File: src/rtl/fetch_unit_pkg.sv
// Shared types and constants for the instruction fetch slice.
// Latency: n/a (declarations only).
// Backpressure: n/a.
package fetch_unit_pkg;

  localparam int XLEN = 32;
  localparam logic [XLEN-1:0] RESET_PC_DEFAULT = 32'h0000_3000;

  // One fetched instruction together with the byte address it came from.
  typedef struct packed {
    logic [XLEN-1:0] instr;
    logic [XLEN-1:0] pc;
  } fetch_entry_t;

  // Sequential successor of a PC; wraps silently at the top of the address space.
  function automatic logic [XLEN-1:0] pc_plus4(input logic [XLEN-1:0] pc);
    return pc + 32'd4;
  endfunction

endpackage

File: src/rtl/fetch_fifo.sv
// Circular buffer of fetch entries with push, pop, flush and occupancy count.
// Latency: an entry pushed at an edge is visible at the head right after that edge.
// Backpressure: caller must only push when not full or popping in the same cycle; flush wins over both.
module fetch_fifo
  import fetch_unit_pkg::*;
#(
  parameter int DEPTH = 2
) (
  input  logic                     clk,
  input  logic                     rst_n,
  input  logic                     flush,
  input  logic                     push,
  input  fetch_entry_t             push_dat,
  input  logic                     pop,
  output fetch_entry_t             head_dat,
  output logic [$clog2(DEPTH):0]   count
);

  localparam int PW = $clog2(DEPTH);

  fetch_entry_t        mem [DEPTH];
  logic [PW-1:0]       wr_ptr;
  logic [PW-1:0]       rd_ptr;

  // Storage holds no control meaning, so it is written without reset.
  always_ff @(posedge clk) begin
    if (push && !flush) begin
      mem[wr_ptr] <= push_dat;
    end
  end

  // Pointers and count: reset/flush empty the buffer; DEPTH is a power of two so pointers wrap naturally.
  always_ff @(posedge clk) begin
    if (!rst_n || flush) begin
      wr_ptr <= '0;
      rd_ptr <= '0;
      count  <= '0;
    end else begin
      if (push) wr_ptr <= wr_ptr + 1'b1;
      if (pop)  rd_ptr <= rd_ptr + 1'b1;
      case ({push, pop})
        2'b10:   count <= count + 1'b1;
        2'b01:   count <= count - 1'b1;
        default: count <= count;
      endcase
    end
  end

  // Head always shows the slot at the read pointer, so it stays stable while nothing pops.
  always_comb begin
    head_dat = mem[rd_ptr];
  end

endmodule

File: src/rtl/fetch_unit.sv
// Instruction fetch: owns the PC, reads instruction memory and queues {instr, pc} for decode.
// Latency: 1 cycle from PC presented on imaddr_o to the entry at the head of an empty buffer.
// Backpressure: valid/ready to decode; fetch stalls (PC holds) when the buffer is full and not draining.
module fetch_unit
  import fetch_unit_pkg::*;
#(
  parameter logic [XLEN-1:0] RESET_PC = RESET_PC_DEFAULT,
  parameter int              DEPTH    = 2   // 2 or 4
) (
  input  logic            clk,
  input  logic            rst_n,
  output logic [XLEN-1:0] imaddr_o,
  input  logic [XLEN-1:0] instr_i,
  input  logic            redirect_valid_i,
  input  logic [XLEN-1:0] redirect_pc_i,
  output logic            out_valid_o,
  input  logic            out_ready_i,
  output logic [XLEN-1:0] out_instr_o,
  output logic [XLEN-1:0] out_pc_o,
  output logic [XLEN-1:0] out_pcplus4_o,
  output logic            fault_o
);

  localparam int CW = $clog2(DEPTH) + 1;

  logic [XLEN-1:0] pc_q;
  logic            fault_q;
  logic            redirect_take;
  logic            redirect_misaligned;
  logic            pop;
  logic            push;
  logic [CW-1:0]   count;
  fetch_entry_t    push_dat;
  fetch_entry_t    head_dat;

  // Control: a redirect is honoured only while no fault is latched and then blocks push/pop.
  always_comb begin
    redirect_take       = redirect_valid_i && !fault_q;
    redirect_misaligned = (redirect_pc_i[1:0] != 2'b00);
    pop                 = out_valid_o && out_ready_i && !redirect_take;
    push                = !fault_q && !redirect_take && ((count < CW'(DEPTH)) || pop);
    push_dat.instr      = instr_i;
    push_dat.pc         = pc_q;
  end

  // PC register: reset, aligned redirect, or advance on every push; otherwise hold.
  always_ff @(posedge clk) begin
    if (!rst_n) begin
      pc_q <= RESET_PC;
    end else if (redirect_take) begin
      if (!redirect_misaligned) pc_q <= redirect_pc_i;
    end else if (push) begin
      pc_q <= pc_plus4(pc_q);
    end
  end

  // Sticky fault on a misaligned redirect; only reset clears it.
  always_ff @(posedge clk) begin
    if (!rst_n) begin
      fault_q <= 1'b0;
    end else if (redirect_take && redirect_misaligned) begin
      fault_q <= 1'b1;
    end
  end

  fetch_fifo #(
    .DEPTH (DEPTH)
  ) u_fifo (
    .clk      (clk),
    .rst_n    (rst_n),
    .flush    (redirect_take),
    .push     (push),
    .push_dat (push_dat),
    .pop      (pop),
    .head_dat (head_dat),
    .count    (count)
  );

  // Outputs: imaddr comes straight from the PC flop, so ready/redirect never reach it combinationally.
  always_comb begin
    imaddr_o      = pc_q;
    fault_o       = fault_q;
    out_valid_o   = (count != '0);
    out_instr_o   = head_dat.instr;
    out_pc_o      = head_dat.pc;
    out_pcplus4_o = pc_plus4(head_dat.pc);
  end

endmodule

File: config.mk
export PLATFORM = asap7
export DESIGN_NAME = fetch_unit
export DESIGN_NICKNAME = d
export VERILOG_FILES = /design/src/rtl/fetch_unit_pkg.sv /design/src/rtl/fetch_fifo.sv /design/src/rtl/fetch_unit.sv
export SDC_FILE = /design/constraint.sdc
export NUM_CORES = 1
export LEC_CHECK = 0
export BUFFER_PORTS_ARGS = -buffer_cell BUFx2_ASAP7_75t_R
export CORE_MARGIN = 3
export CORE_UTILIZATION = 51
export CORNER = WC
export CTS_CLUSTER_SIZE = 24
export DETAILED_ROUTE_END_ITERATION = 7
export GPL_TIMING_DRIVEN = 1
export HOLD_SLACK_MARGIN = 15.0
export PLACE_DENSITY_LB_ADDON = 0.3
export SYNTH_ARGS = -nofsm -noshare
export SYNTH_HDL_FRONTEND = slang
export SYNTH_SLANG_ARGS = --single-unit
export TNS_END_PERCENT = 50
File: constraint.sdc
# times in ps, capacitances in fF
create_clock -name clk -period 490 [get_ports clk]
set_clock_uncertainty 20 [all_clocks]
set_input_delay 49 -clock clk [delete_from_list [all_inputs] [get_ports clk]]
set_output_delay 49 -clock clk [all_outputs]
set_load 5 [all_outputs]
* Yosys cells after proc, flatten, opt, wreduce, memory -nomap -nowiden
Memory sizes are Yosys's and may differ from the RTL's. A register that Yosys moved wholly into a read port is not among the register bits.
Index checks and enable logic that the tools add are counted.
** Operators by class
- Add/sub/neg operators :: 6
- Reductions and logical operators :: 17
- Equality and inequality tests :: 3
- $lt $le $gt $ge :: 1
- Mux-type cells :: 8
** Operators with widths (count)
- 32-bit two-way mux :: 3
- 32-bit by 3-bit adder with 32-bit output, second input constant :: 2
- 2-bit nonzero test :: 4
- 1-bit logical AND :: 7
- 1-bit two-way mux :: 4
- 2-bit case mux with 2 select lines :: 1
- 1-bit zero test :: 3
- 1-bit adder, second input constant :: 2
- 2-bit by 1-bit adder with 2-bit output, second input constant :: 1
- 2-bit by 1-bit equality test with 1-bit output, second input constant :: 1
- 2-bit equality test, second input constant :: 1
- 1-bit logical OR :: 2
- 2-bit less-than comparator, second input constant :: 1
- 2-bit != test, second input constant :: 1
- 2-bit AND reduction :: 1
- 2-bit by 1-bit subtractor with 2-bit output, second input constant :: 1
** Storage, ports and cells
- Bits in writable memories :: 128
- Memories :: 1
- Register bits after elaboration :: 37
- Output and inout bits :: 130
** Memories
- u_fifo.mem :: words 2, width 64, read ports 1, clocked after Yosys merged registers in 1, write ports 1, RTL line fetch_fifo.sv:21 : fetch_entry_t mem [DEPTH];

* Depth between registers and ports, before layout
Gate-level depths: netlist (run 1).
- Depth after elaboration :: 9
- Depth in mapped cells :: 9
- Gate-level depth less buffers :: 6

* By module
Synthesis (run 1) repeated with hierarchy kept, for this count alone.
** Unflattened totals
- Cells, all modules :: 1033
- Area total of the unflattened synthesis :: 130.141 um^2
** Modules (own cells, without submodules)
- fetch_fifo :: times used 1, cells an instance 645, area each 86.037 um^2
- fetch_unit :: times used 1, cells an instance 388, area each 44.104 um^2

* Worst setup path before layout (run 1)
Ideal clock, no wire load.
- Kind :: register to output
- Start :: register (tool-made name)
- End :: output port out_pcplus4_o[28]
- Arrival :: 487.2 ps
- Cell stages (with the launch flop) :: 10
- Slack :: -66.2 ps
- Cells stage by stage :: DFFHQNx1 > BUFx6f > BUFx6f > OR3x1 > OA21x2 > OR4x1 > OR3x1 > BUFx3 > OR3x1 > XNOR2x1
** RTL lines
- to (decl) :: RTL line fetch_unit.sv:20 : output logic [XLEN-1:0] out_pcplus4_o,

==> impl_results.md, run 1 <==
* Max IR drop VDD at 3.49 mV
* Smallest hold slack at 22.3 ps
* Via-per-instance ratio at 6.67
* Row count at 57
* Final HPWL DP at 2.51 mm
* Die Y at 21.7 um
* Worst Setup End Kind: primary output
* Worst hold path cell count at 5
* Gr ovfl total at 0
* Share of cells above drive strength 1 at 55.2%
* Worst-Margin Slew at 203 ps
* Num CTS Buffers at 17
* HP Start: redirect_pc_i[26]
* Failing checks: setup timing
* Dominant synthesized flop cell: DFFHQNx1
* Iteration-0 DRC Markers at 218
* Worst-path maximum fanout at 7
* IO Pins at 198
* Pins Over Slew Limit at 0
* Setup slack after layout at -238 ps
* Synthesized flop and latch total at 166
* First-pass GRT wire length at 5.33 mm
* Fin util at 71.9%
* Starting Density at 52.2%
* Top cell by count, worst path: OR3x1
* Die Area at 471 um2
* Worst-skew pair later-pin latency at 125 ps
* Crit start category: flip-flop
* Cells after DPL at 1,391
* Worst EP arrival at 659 ps
* Slew headroom at 36.5%
* Reg-to-reg critical path startpoint: imaddr_o[5]
* Final hold viol count at 0
* Crit path required time at 421 ps
* Seq/Total Area, Yosys at 38.5%
* Vias in the first global route at 10.1k
* GR peak layer: M2
* Hold EP: imaddr_o[26]
* Final setup fails at 96
* Post-Syn Area at 126 um2
* Routing usage on M3 at 17.4%
* Antenna fix cells at 0
* Outcome: finished, violations left
* DRT Wirelength at 3.51 mm
* Global Route M2 Usage at 18.6%
* GR Util M4 at 3.84%
* Core outline area at 241 um2
* GRT Util Overall at 8.66%
* Maximum Capacitance Violations at 0
* Maximum buffer depth of the clock tree at 2
* Setup CP Type: flip-flop to primary output
* Max Fclk at 1.37 GHz
* Unrepaired setup endpoints after global routing: true
* Post-synthesis cell count at 1,037
* Slowest CP cell: DFFHQNx3
* Clk root buf: BUFx4
* Pwr Density at 7120 mW/mm2
* Internal reg-to-reg setup slack at -4 ps
* Fin crit period at 728 ps
* Critical path's largest stage delay at 114 ps
* Worst Reg-to-Reg Cells at 6
* Yosys warns at 1
* CTS sink count at 166
* Drt first pass iters at 4
* R2R Path End: imaddr_o[26]
* Drt drc at 0
* Clk slew on worst S/H paths at 27 ps
* Die W at 21.7 um
* Non-filler cells in the finished layout at 1,637
* Hold Path Class: input pin to flip-flop
* Vias at 10.9k
* Pin count of the biggest net entering global routing at 57
* Leak Pwr at 2170 nW
* Routed Antenna Nets at 0
* Gpl congestion at 0.524
* Crit path cell chain: BUFx6f > BUFx4f > OR4x1 > OA21x2 > OR3x1 > OR3x2 > OR3x1 > XNOR2x1 > BUFx3
* TritonCTS clock tree: done
* Synth async-reset ratio at 0%
* Tcrit/Tclk final at 149%
* Avg Cell Area, Syn at 0.121 um2
* Synth area leader: DFFHQNx1
* Ranking of synthesized cells by area: DFFHQNx1 38%, OA21x2 10%, AO21x1 8.3%
* Avg WL per Cell at 2.15 um
* Synth-to-layout area growth at 37.7%
* Unique cell type count in the Yosys netlist at 29
* Htree depth at 4
* Buffers on Ports at 197
* Post-synth top area share at 38.5%
* Synth Net Count at 1,105
* Final net count at 1,578
metal layers:
layer / wire, um / vias to the layer above / part of all wire [%]
M1: - / 4365 / -
M2: 1260 / 5743 / 36
M3: 1660 / 694 / 47
M4: 467 / 111 / 13
M5: 129 / 2 / 3.7
M6: 0 / 0 / 0
M7: 0 / - / 0
through the flow:
| step | total power [mW] | setup WS [ps] | cell area (um2) | setup TNS [ps] |
|---|---|---|---|---|
| after floorplan | 0.794 | -60.9 | 126 | -461 |
| after global placement | 0.908 | -124 | 147 | -2184 |
| after detailed placement | 0.910 | -129 | 147 | -2347 |
| after CTS | 1.23 | -240 | 172 | -10850 |
| after global routing | 1.27 | -258 | 173 | -12627 |
| final | 1.23 | -238 | 173 | -10817 |
logic make-up (layout without fill, tap and decap cells):
group | Yosys count | count (layout) | share of synthesized area (%)
and+or+nand+nor | 364 | 364 | 25.8
buffers and inverters | 179 | 665 | 8.45
xor gates and xnor gates | 25 | 25 | 3.22
DFF | 166 | 166 | 38.5
AOI/OAI and AO/OA | 303 | 303 | 24.0
how the worst max path moves through the flow:
| stage | to | slack, ps | cells past startpoint |
|---|---|---|---|
| floorplan | out_pcplus4_o[28] | -61 | 8 |
| CTS | out_pcplus4_o[28] | -240 | 9 |
| global placement | out_pcplus4_o[29] | -124 | 9 |
| detailed placement | out_pcplus4_o[29] | -129 | 9 |
| global route | out_pcplus4_o[21] | -258 | 10 |
| finish | out_pcplus4_o[28] | -238 | 9 |
critical path, delay by kind of cell, from the launching register on:
family	cells	cell delay, ps
buffers and inverters	3	109
AND/OR/NAND/NOR	4	243
AO/OA/AOI/OAI	1	29
flip-flops	1	114
XOR/XNOR	1	35
Yosys cell counts (4+ instances only):
cell type  count
DFFHQNx1     166
OA21x2       129
AO21x1       120
NAND2x1      118
INVx1         97
AND2x2        75
BUFx2         72
OR3x1         56
NOR2x1        48
OR4x1         22
OR2x2         21
XNOR2x2       21
AOI21x1       20
AND3x1        12
OA211x2       12
AO32x1         9
AND4x1         6
BUFx6f         5
BUFx3          4
OAI21x1        4
OAI22x1        4
OR5x1          4
placed cells by master, fill, tap and decap left out, types with 44 or more instances in the layout:
cell type | netlist | final
OA21x2 | 129 | 129
NOR2x1 | 48 | 44
DFFHQNx1 | 166 | 165
AO21x1 | 120 | 118
NAND2x1 | 118 | 118
BUFx2 | 72 | 452
AND2x2 | 75 | 73
BUFx3 | 4 | 46
INVx1 | 97 | 92
OR3x1 | 56 | 55
sequential cells by signal (all words and copies together) (netlist names), named ones only:
register and count:
fault_o 1, u_fifo.rd_ptr 1, u_fifo.count 2, u_fifo.wr_ptr 1, u_fifo.mem 128, imaddr_o 32
layout make-up:
class | instances | area (um2)
Tap cell | 114 | 3.32
Timing Repair Buffer | 535 | 42.3
Clock buffer | 18 | 3.57
Inverter | 98 | 4.39
Multi-Input combinational cell | 692 | 67.2
Fill cell | 1137 | 67.8
Sequential cell | 166 | 48.4
Clock inverter | 14 | 3.95
where the power goes:
part           leakage (nW)  internal [mW]  switching [mW]  total [mW]
combinational          1570          0.247           0.240       0.488
sequential              497          0.427          0.0372       0.464
clock                   104          0.138           0.143       0.280
total                  2170          0.812           0.419        1.23
what timing repair did:
action / in CTS / in global routing
endpoints found under the hold margin: 101 / 1
gates resized for setup: 80 / 46
endpoints found under the setup margin: 96 / 108
pin swaps: 15 / 12
hold buffers: 204 / 1
setup buffers: 6 / 3
No activity file was read; power rests on OpenSTA's default activity.
==> inputs of run 2 (changes only) <==
CTS_BUF_LIST = BUFx16f_ASAP7_75t_R   (was unset)
==> impl_results.md, run 2 (synthesized netlist as in run 1, its figures left out) <==
* Outcome: finished, violations left
* Failing checks: setup timing
* Hold Path Class: input pin to flip-flop
* Pwr Density at 7770 mW/mm2
* Via-per-instance ratio at 6.84
* Critical path's largest stage delay at 111 ps
* Maximum buffer depth of the clock tree at 2
* Most flop-heavy register: u_fifo.mem
* Leak Pwr at 2130 nW
* Avg WL per Cell at 2.23 um
* Setup slack after layout at -195 ps
* Max Fclk at 1.46 GHz
* Worst-path maximum fanout at 6
* Final hold viol count at 0
* Die Area at 471 um2
* Row count at 57
* Setup CP Type: flip-flop to primary output
* Max IR drop VDD at 4.30 mV
* Worst-Margin Slew at 195 ps
* TritonCTS clock tree: done
* Drt first pass iters at 4
* Maximum Capacitance Violations at 0
* IO Pins at 198
* Sw Share at 32.9%
* Crit path required time at 421 ps
* Top cell by count, worst path: BUFx6f
* Final setup fails at 79
* GRT Util Overall at 8.25%
* CTS sink count at 166
* Most frequent cells in the layout: 302 x BUFx2, 165 x DFFHQNx1, 129 x OA21x2
* Num CTS Buffers at 17
* Die Y at 21.7 um
* Gr ovfl total at 0
* Fin util at 69.5%
* Worst EP arrival at 616 ps
* Worst Reg-to-Reg Cells at 6
* Iteration-0 DRC Markers at 212
* Worst-skew pair later-pin latency at 84 ps
* Buffers on Ports at 197
* Vias at 10.4k
* Seq pwr share at 35.9%
* Routed Antenna Nets at 0
* Vias in the first global route at 9,494
* Slew headroom at 39.1%
* Die W at 21.7 um
* Commonest non-fill, non-tap cell in the layout: BUFx2
* Final HPWL DP at 2.51 mm
* Unrepaired setup endpoints after global routing: true
* Pins Over Slew Limit at 0
* Clock power share at 27.7%
* Slowest CP cell: DFFHQNx3
* Worst hold path cell count at 4
* Clk root buf: BUFx16f
* Worst Setup End Kind: primary output
* Gpl congestion at 0.524
* Synth-to-layout area growth at 33.2%
* Crit start category: flip-flop
* Critical Path Stages at 10
* Max FFs per register at 128
* Drt drc at 0
* Starting Density at 52.2%
* Antenna fix cells at 0
* Pin count of the biggest net entering global routing at 57
* Logic pwr share at 36.4%
* Clk slew on worst S/H paths at 19 ps
* Final net count at 1,456
* Switching Power at 0.429 mW
* Setup TNS at -5380 ps
* Bufs and invs on worst path at 4
* Htree depth at 4
* Tcrit/Tclk final at 140%
* DRT Wirelength at 3.38 mm
* Share of cells above drive strength 1 at 51.7%
* Core outline area at 241 um2
* First-pass GRT wire length at 5.07 mm
* Fin crit period at 685 ps
* Delay-heaviest family, CP: simple AND/OR/NAND/NOR gates
* Int Power at 0.872 mW
* Crit path cell chain: BUFx6f > BUFx6f > OR3x1 > OA21x2 > OR4x1 > BUFx3 > OR3x1 > OR2x2 > XNOR2x2 > BUFx6f
run 2: cell types whose count changed in the layout (fill, tap and decap cells not counted), moves of 2 or more:
cell / change
NAND2x2: +7
BUFx3: +21
BUFx6f: +2
BUFx2: -150
BUFx10: -17
BUFx16f: +18
BUFx4f: +5
NAND2x1: -7
run 2: metal layers:
metal,up-vias,wire length [um],global-route usage (%)
M1,4122,-,-
M5,0,136,2.28
M4,114,450,3.92
M7,-,0,0
M2,5448,1230,18.1
M3,678,1560,15.9
M6,0,0,0
run 2: cell type report:
class | count | area, um2
Tap cell | 114 | 3.32
Fill cell | 1196 | 73.4
Clock buffer | 17 | 5.45
Inverter | 98 | 4.37
Clock inverter | 15 | 4.01
Sequential cell | 166 | 48.4
Timing Repair Buffer | 413 | 34.3
Multi-Input combinational cell | 692 | 67.7
run 2: tightest hold or removal path: stages:
cell,delay (ps)
BUFx2,24
NAND2x1,20
AOI21x1,16
OA21x2,35
run 2: power groups by stage:
stage	registers, mW	logic (mW)	clock network, mW
2_1_floorplan	0.479	0.315	0
3_3_place_gp	0.474	0.434	0
3_5_place_dp	0.474	0.436	0
4_1_cts	0.466	0.463	0.363
5_1_grt	0.470	0.496	0.374
6_report	0.467	0.474	0.361
run 2: path summary, 6_finish.rpt:
| check | from | to | slack (ps) |
|---|---|---|---|
| worst max-delay path | flip-flop | out_pcplus4_o[21] | -195 |
| worst min-delay path | redirect_pc_i[4] | imaddr_o[4] | 21 |
| worst max register to register | imaddr_o[3] | imaddr_o[26] | 3 |
| worst min register to register | u_fifo.mem[1][53] | u_fifo.mem[1][53] | 77 |
run 2: timing repair:
action / 4_1_cts / 5_1_grt
pin swaps: 14 / 14
endpoints found under the hold margin: 81 / 0
gates resized for setup: 94 / 80
setup buffers: 6 / 4
hold buffers: 82 / 0
endpoints found under the setup margin: 95 / 93
run 2: metrics by stage:
stage	hold WS [ps]	instances	worst slack, ps	power [mW]	cell area [um2]
6_report	20.9	1515	-195	1.30	168
5_1_grt	19.4	1515	-214	1.34	168
4_1_cts	16.0	1511	-195	1.29	165
3_5_place_dp	69.6	1391	-129	0.910	147
3_3_place_gp	69.4	1391	-124	0.908	147
2_1_floorplan	41.7	1037	-60.9	0.794	126
==> inputs of run 3 (changes only) <==
--- a/constraint.sdc
+++ b/constraint.sdc
@@ -5,2 +5,2 @@
 set_output_delay 49 -clock clk [all_outputs]
-set_load 5 [all_outputs]
+set_load 1 [all_outputs]
==> impl_results.md, run 3 (synthesized netlist as in run 1, its figures left out) <==
* Worst-skew pair later-pin latency at 91 ps
* Antenna fix cells at 0
* Die W at 21.7 um
* GR peak layer: M2
* Leak Pwr at 2130 nW
* Share of cells above drive strength 1 at 51.4%
* Global Route M2 Usage at 17.8%
* Drt first pass iters at 4
* Vias in the first global route at 9,459
* Bufs and invs on worst path at 3
* Most frequent cells in the layout: 338 x BUFx2, 165 x DFFHQNx1, 129 x OA21x2
* First-pass GRT wire length at 5.10 mm
* Final setup fails at 62
* Pins Over Slew Limit at 0
* Hold Path Class: input pin to flip-flop
* Gpl congestion at 0.527
* Num CTS Buffers at 17
* Tcrit/Tclk final at 139%
* Setup CP Type: flip-flop to primary output
* Routing usage on M3 at 16.1%
* Worst-path maximum fanout at 6
* Delay-heaviest family, CP: simple AND/OR/NAND/NOR gates
* Max FFs per register at 128
* M4 WL at 432 um
* DR WL M3 at 1.53 mm
* Via-per-instance ratio at 6.81
* IO Pins at 198
* DRT Wirelength at 3.35 mm
* Unrepaired setup endpoints after global routing: true
* Synth-to-layout area growth at 32.1%
* Commonest non-fill, non-tap cell in the layout: BUFx2
* Drt drc at 0
* Final net count at 1,470
* Clk root buf: BUFx16f
* Die Area at 471 um2
* Crit start category: flip-flop
* GRT Util Overall at 8.29%
* Slew headroom at 40.0%
* Max Fclk at 1.46 GHz
* Row count at 57
* Htree depth at 4
* DRT M2 WL at 1.25 mm
* Post-route design area at 166 um2
* Crit path cell chain: BUFx6f > AND2x4 > AO21x1 > OR5x1 > BUFx3 > OR3x1 > OR2x2 > XNOR2x2 > BUFx3
* Worst-Margin Slew at 192 ps
* Setup TNS at -6190 ps
* Most flop-heavy register: u_fifo.mem
* Pin count of the biggest net entering global routing at 51
* Outcome: finished, violations left
* Starting Density at 52.2%
* TritonCTS clock tree: done
* Crit path required time at 421 ps
* Vias at 10.4k
* Core outline area at 241 um2
* Setup slack after layout at -193 ps
* Clk slew on worst S/H paths at 19 ps
* Fin crit period at 683 ps
* Avg WL per Cell at 2.19 um
* Routed Antenna Nets at 0
* Gr ovfl total at 0
* Worst Setup End Kind: primary output
* Worst EP arrival at 614 ps
* Failing checks: setup timing
* Top cell by count, worst path: BUFx3
* Maximum buffer depth of the clock tree at 2
* Pwr Density at 7350 mW/mm2
* Final HPWL DP at 2.57 mm
* Max IR drop VDD at 3.84 mV
* Critical path's largest stage delay at 129 ps
* GR Util M4 at 4.09%
* Final hold viol count at 0
* Buffers on Ports at 197
* Iteration-0 DRC Markers at 173
* Maximum Capacitance Violations at 0
* Smallest hold slack at 13.5 ps
* Placed Area at 148 um2
* CTS sink count at 166
* Slowest CP cell: DFFHQNx3
* Die Y at 21.7 um
==> run 3: cell count changes in the layout (fill, tap and decap cells not counted), moves of 2 or more <==
| cell | delta |
|---|---|
| BUFx2 | +36 |
| INVx5 | +3 |
| BUFx12f | +2 |
| BUFx16f | +2 |
| NAND2x2 | -7 |
| BUFx3 | -5 |
| AND2x2 | -4 |
| NAND2x1 | +7 |
| CKINVDCx8 | -3 |
| BUFx6f | -12 |
| CKINVDCx5p33 | -2 |
| AND2x4 | +4 |
| BUFx4f | -7 |
==> run 3: where the power goes <==
group	internal, mW	switching [mW]	total, mW
clock network	0.221	0.145	0.366
registers	0.429	0.0376	0.467
logic	0.227	0.161	0.390
total	0.876	0.344	1.22
==> run 3: layout make-up <==
type	count	area, um2
Fill cell	1276	74.8
Multi-Input combinational cell	692	67.4
Sequential cell	166	48.4
Timing Repair Buffer	427	34.5
Clock buffer	19	6.09
Inverter	98	4.37
Tap cell	114	3.32
Clock inverter	13	2.14
==> run 3: worst reg2reg max path, delay by kind of cell (launching register included) <==
kind                   cells  stage delay, ps
AND/OR/NAND/NOR            3             233
AO/OA/AOI/OAI              3              86
flip-flops                 1              78
buffers and inverters      1              50
==> run 3: layer usage <==
layer	part of all wire [%]	up-vias
M7	0	-
M6	0	0
M5	4.1	0
M4	13	106
M3	46	619
M2	37	5537
M1	-	4149
==> run 3: final timing paths <==
path	from	to	slack, ps	cells after the start
hold / removal	redirect_pc_i[4]	imaddr_o[4]	14	4
hold reg to reg	u_fifo.mem[1][39]	u_fifo.mem[1][39]	77	2
setup reg to reg	imaddr_o[3]	imaddr_o[19]	-3	7
setup / recovery	flip-flop	out_pcplus4_o[21]	-193	9
==> run 3: through the flow <==
stage          power [mW]  util, %  std cells  setup WS (ps)
2_1_floorplan       0.722        -       1037          -42.8
3_3_place_gp        0.837     61.3       1400           -104
5_1_grt              1.26     69.0       1529           -209
6_report             1.22     69.0       1529           -193
4_1_cts              1.22     68.0       1519           -187
3_5_place_dp        0.841     61.3       1400           -109
==> run 3: timing repair <==
item,CTS,global route
endpoints found under the setup margin,89,79
cloned,0,0
gates resized for setup,64,51
hold buffers,78,2
setup buffers,9,8
hold endpoints to repair,78,1
pin swaps,18,18
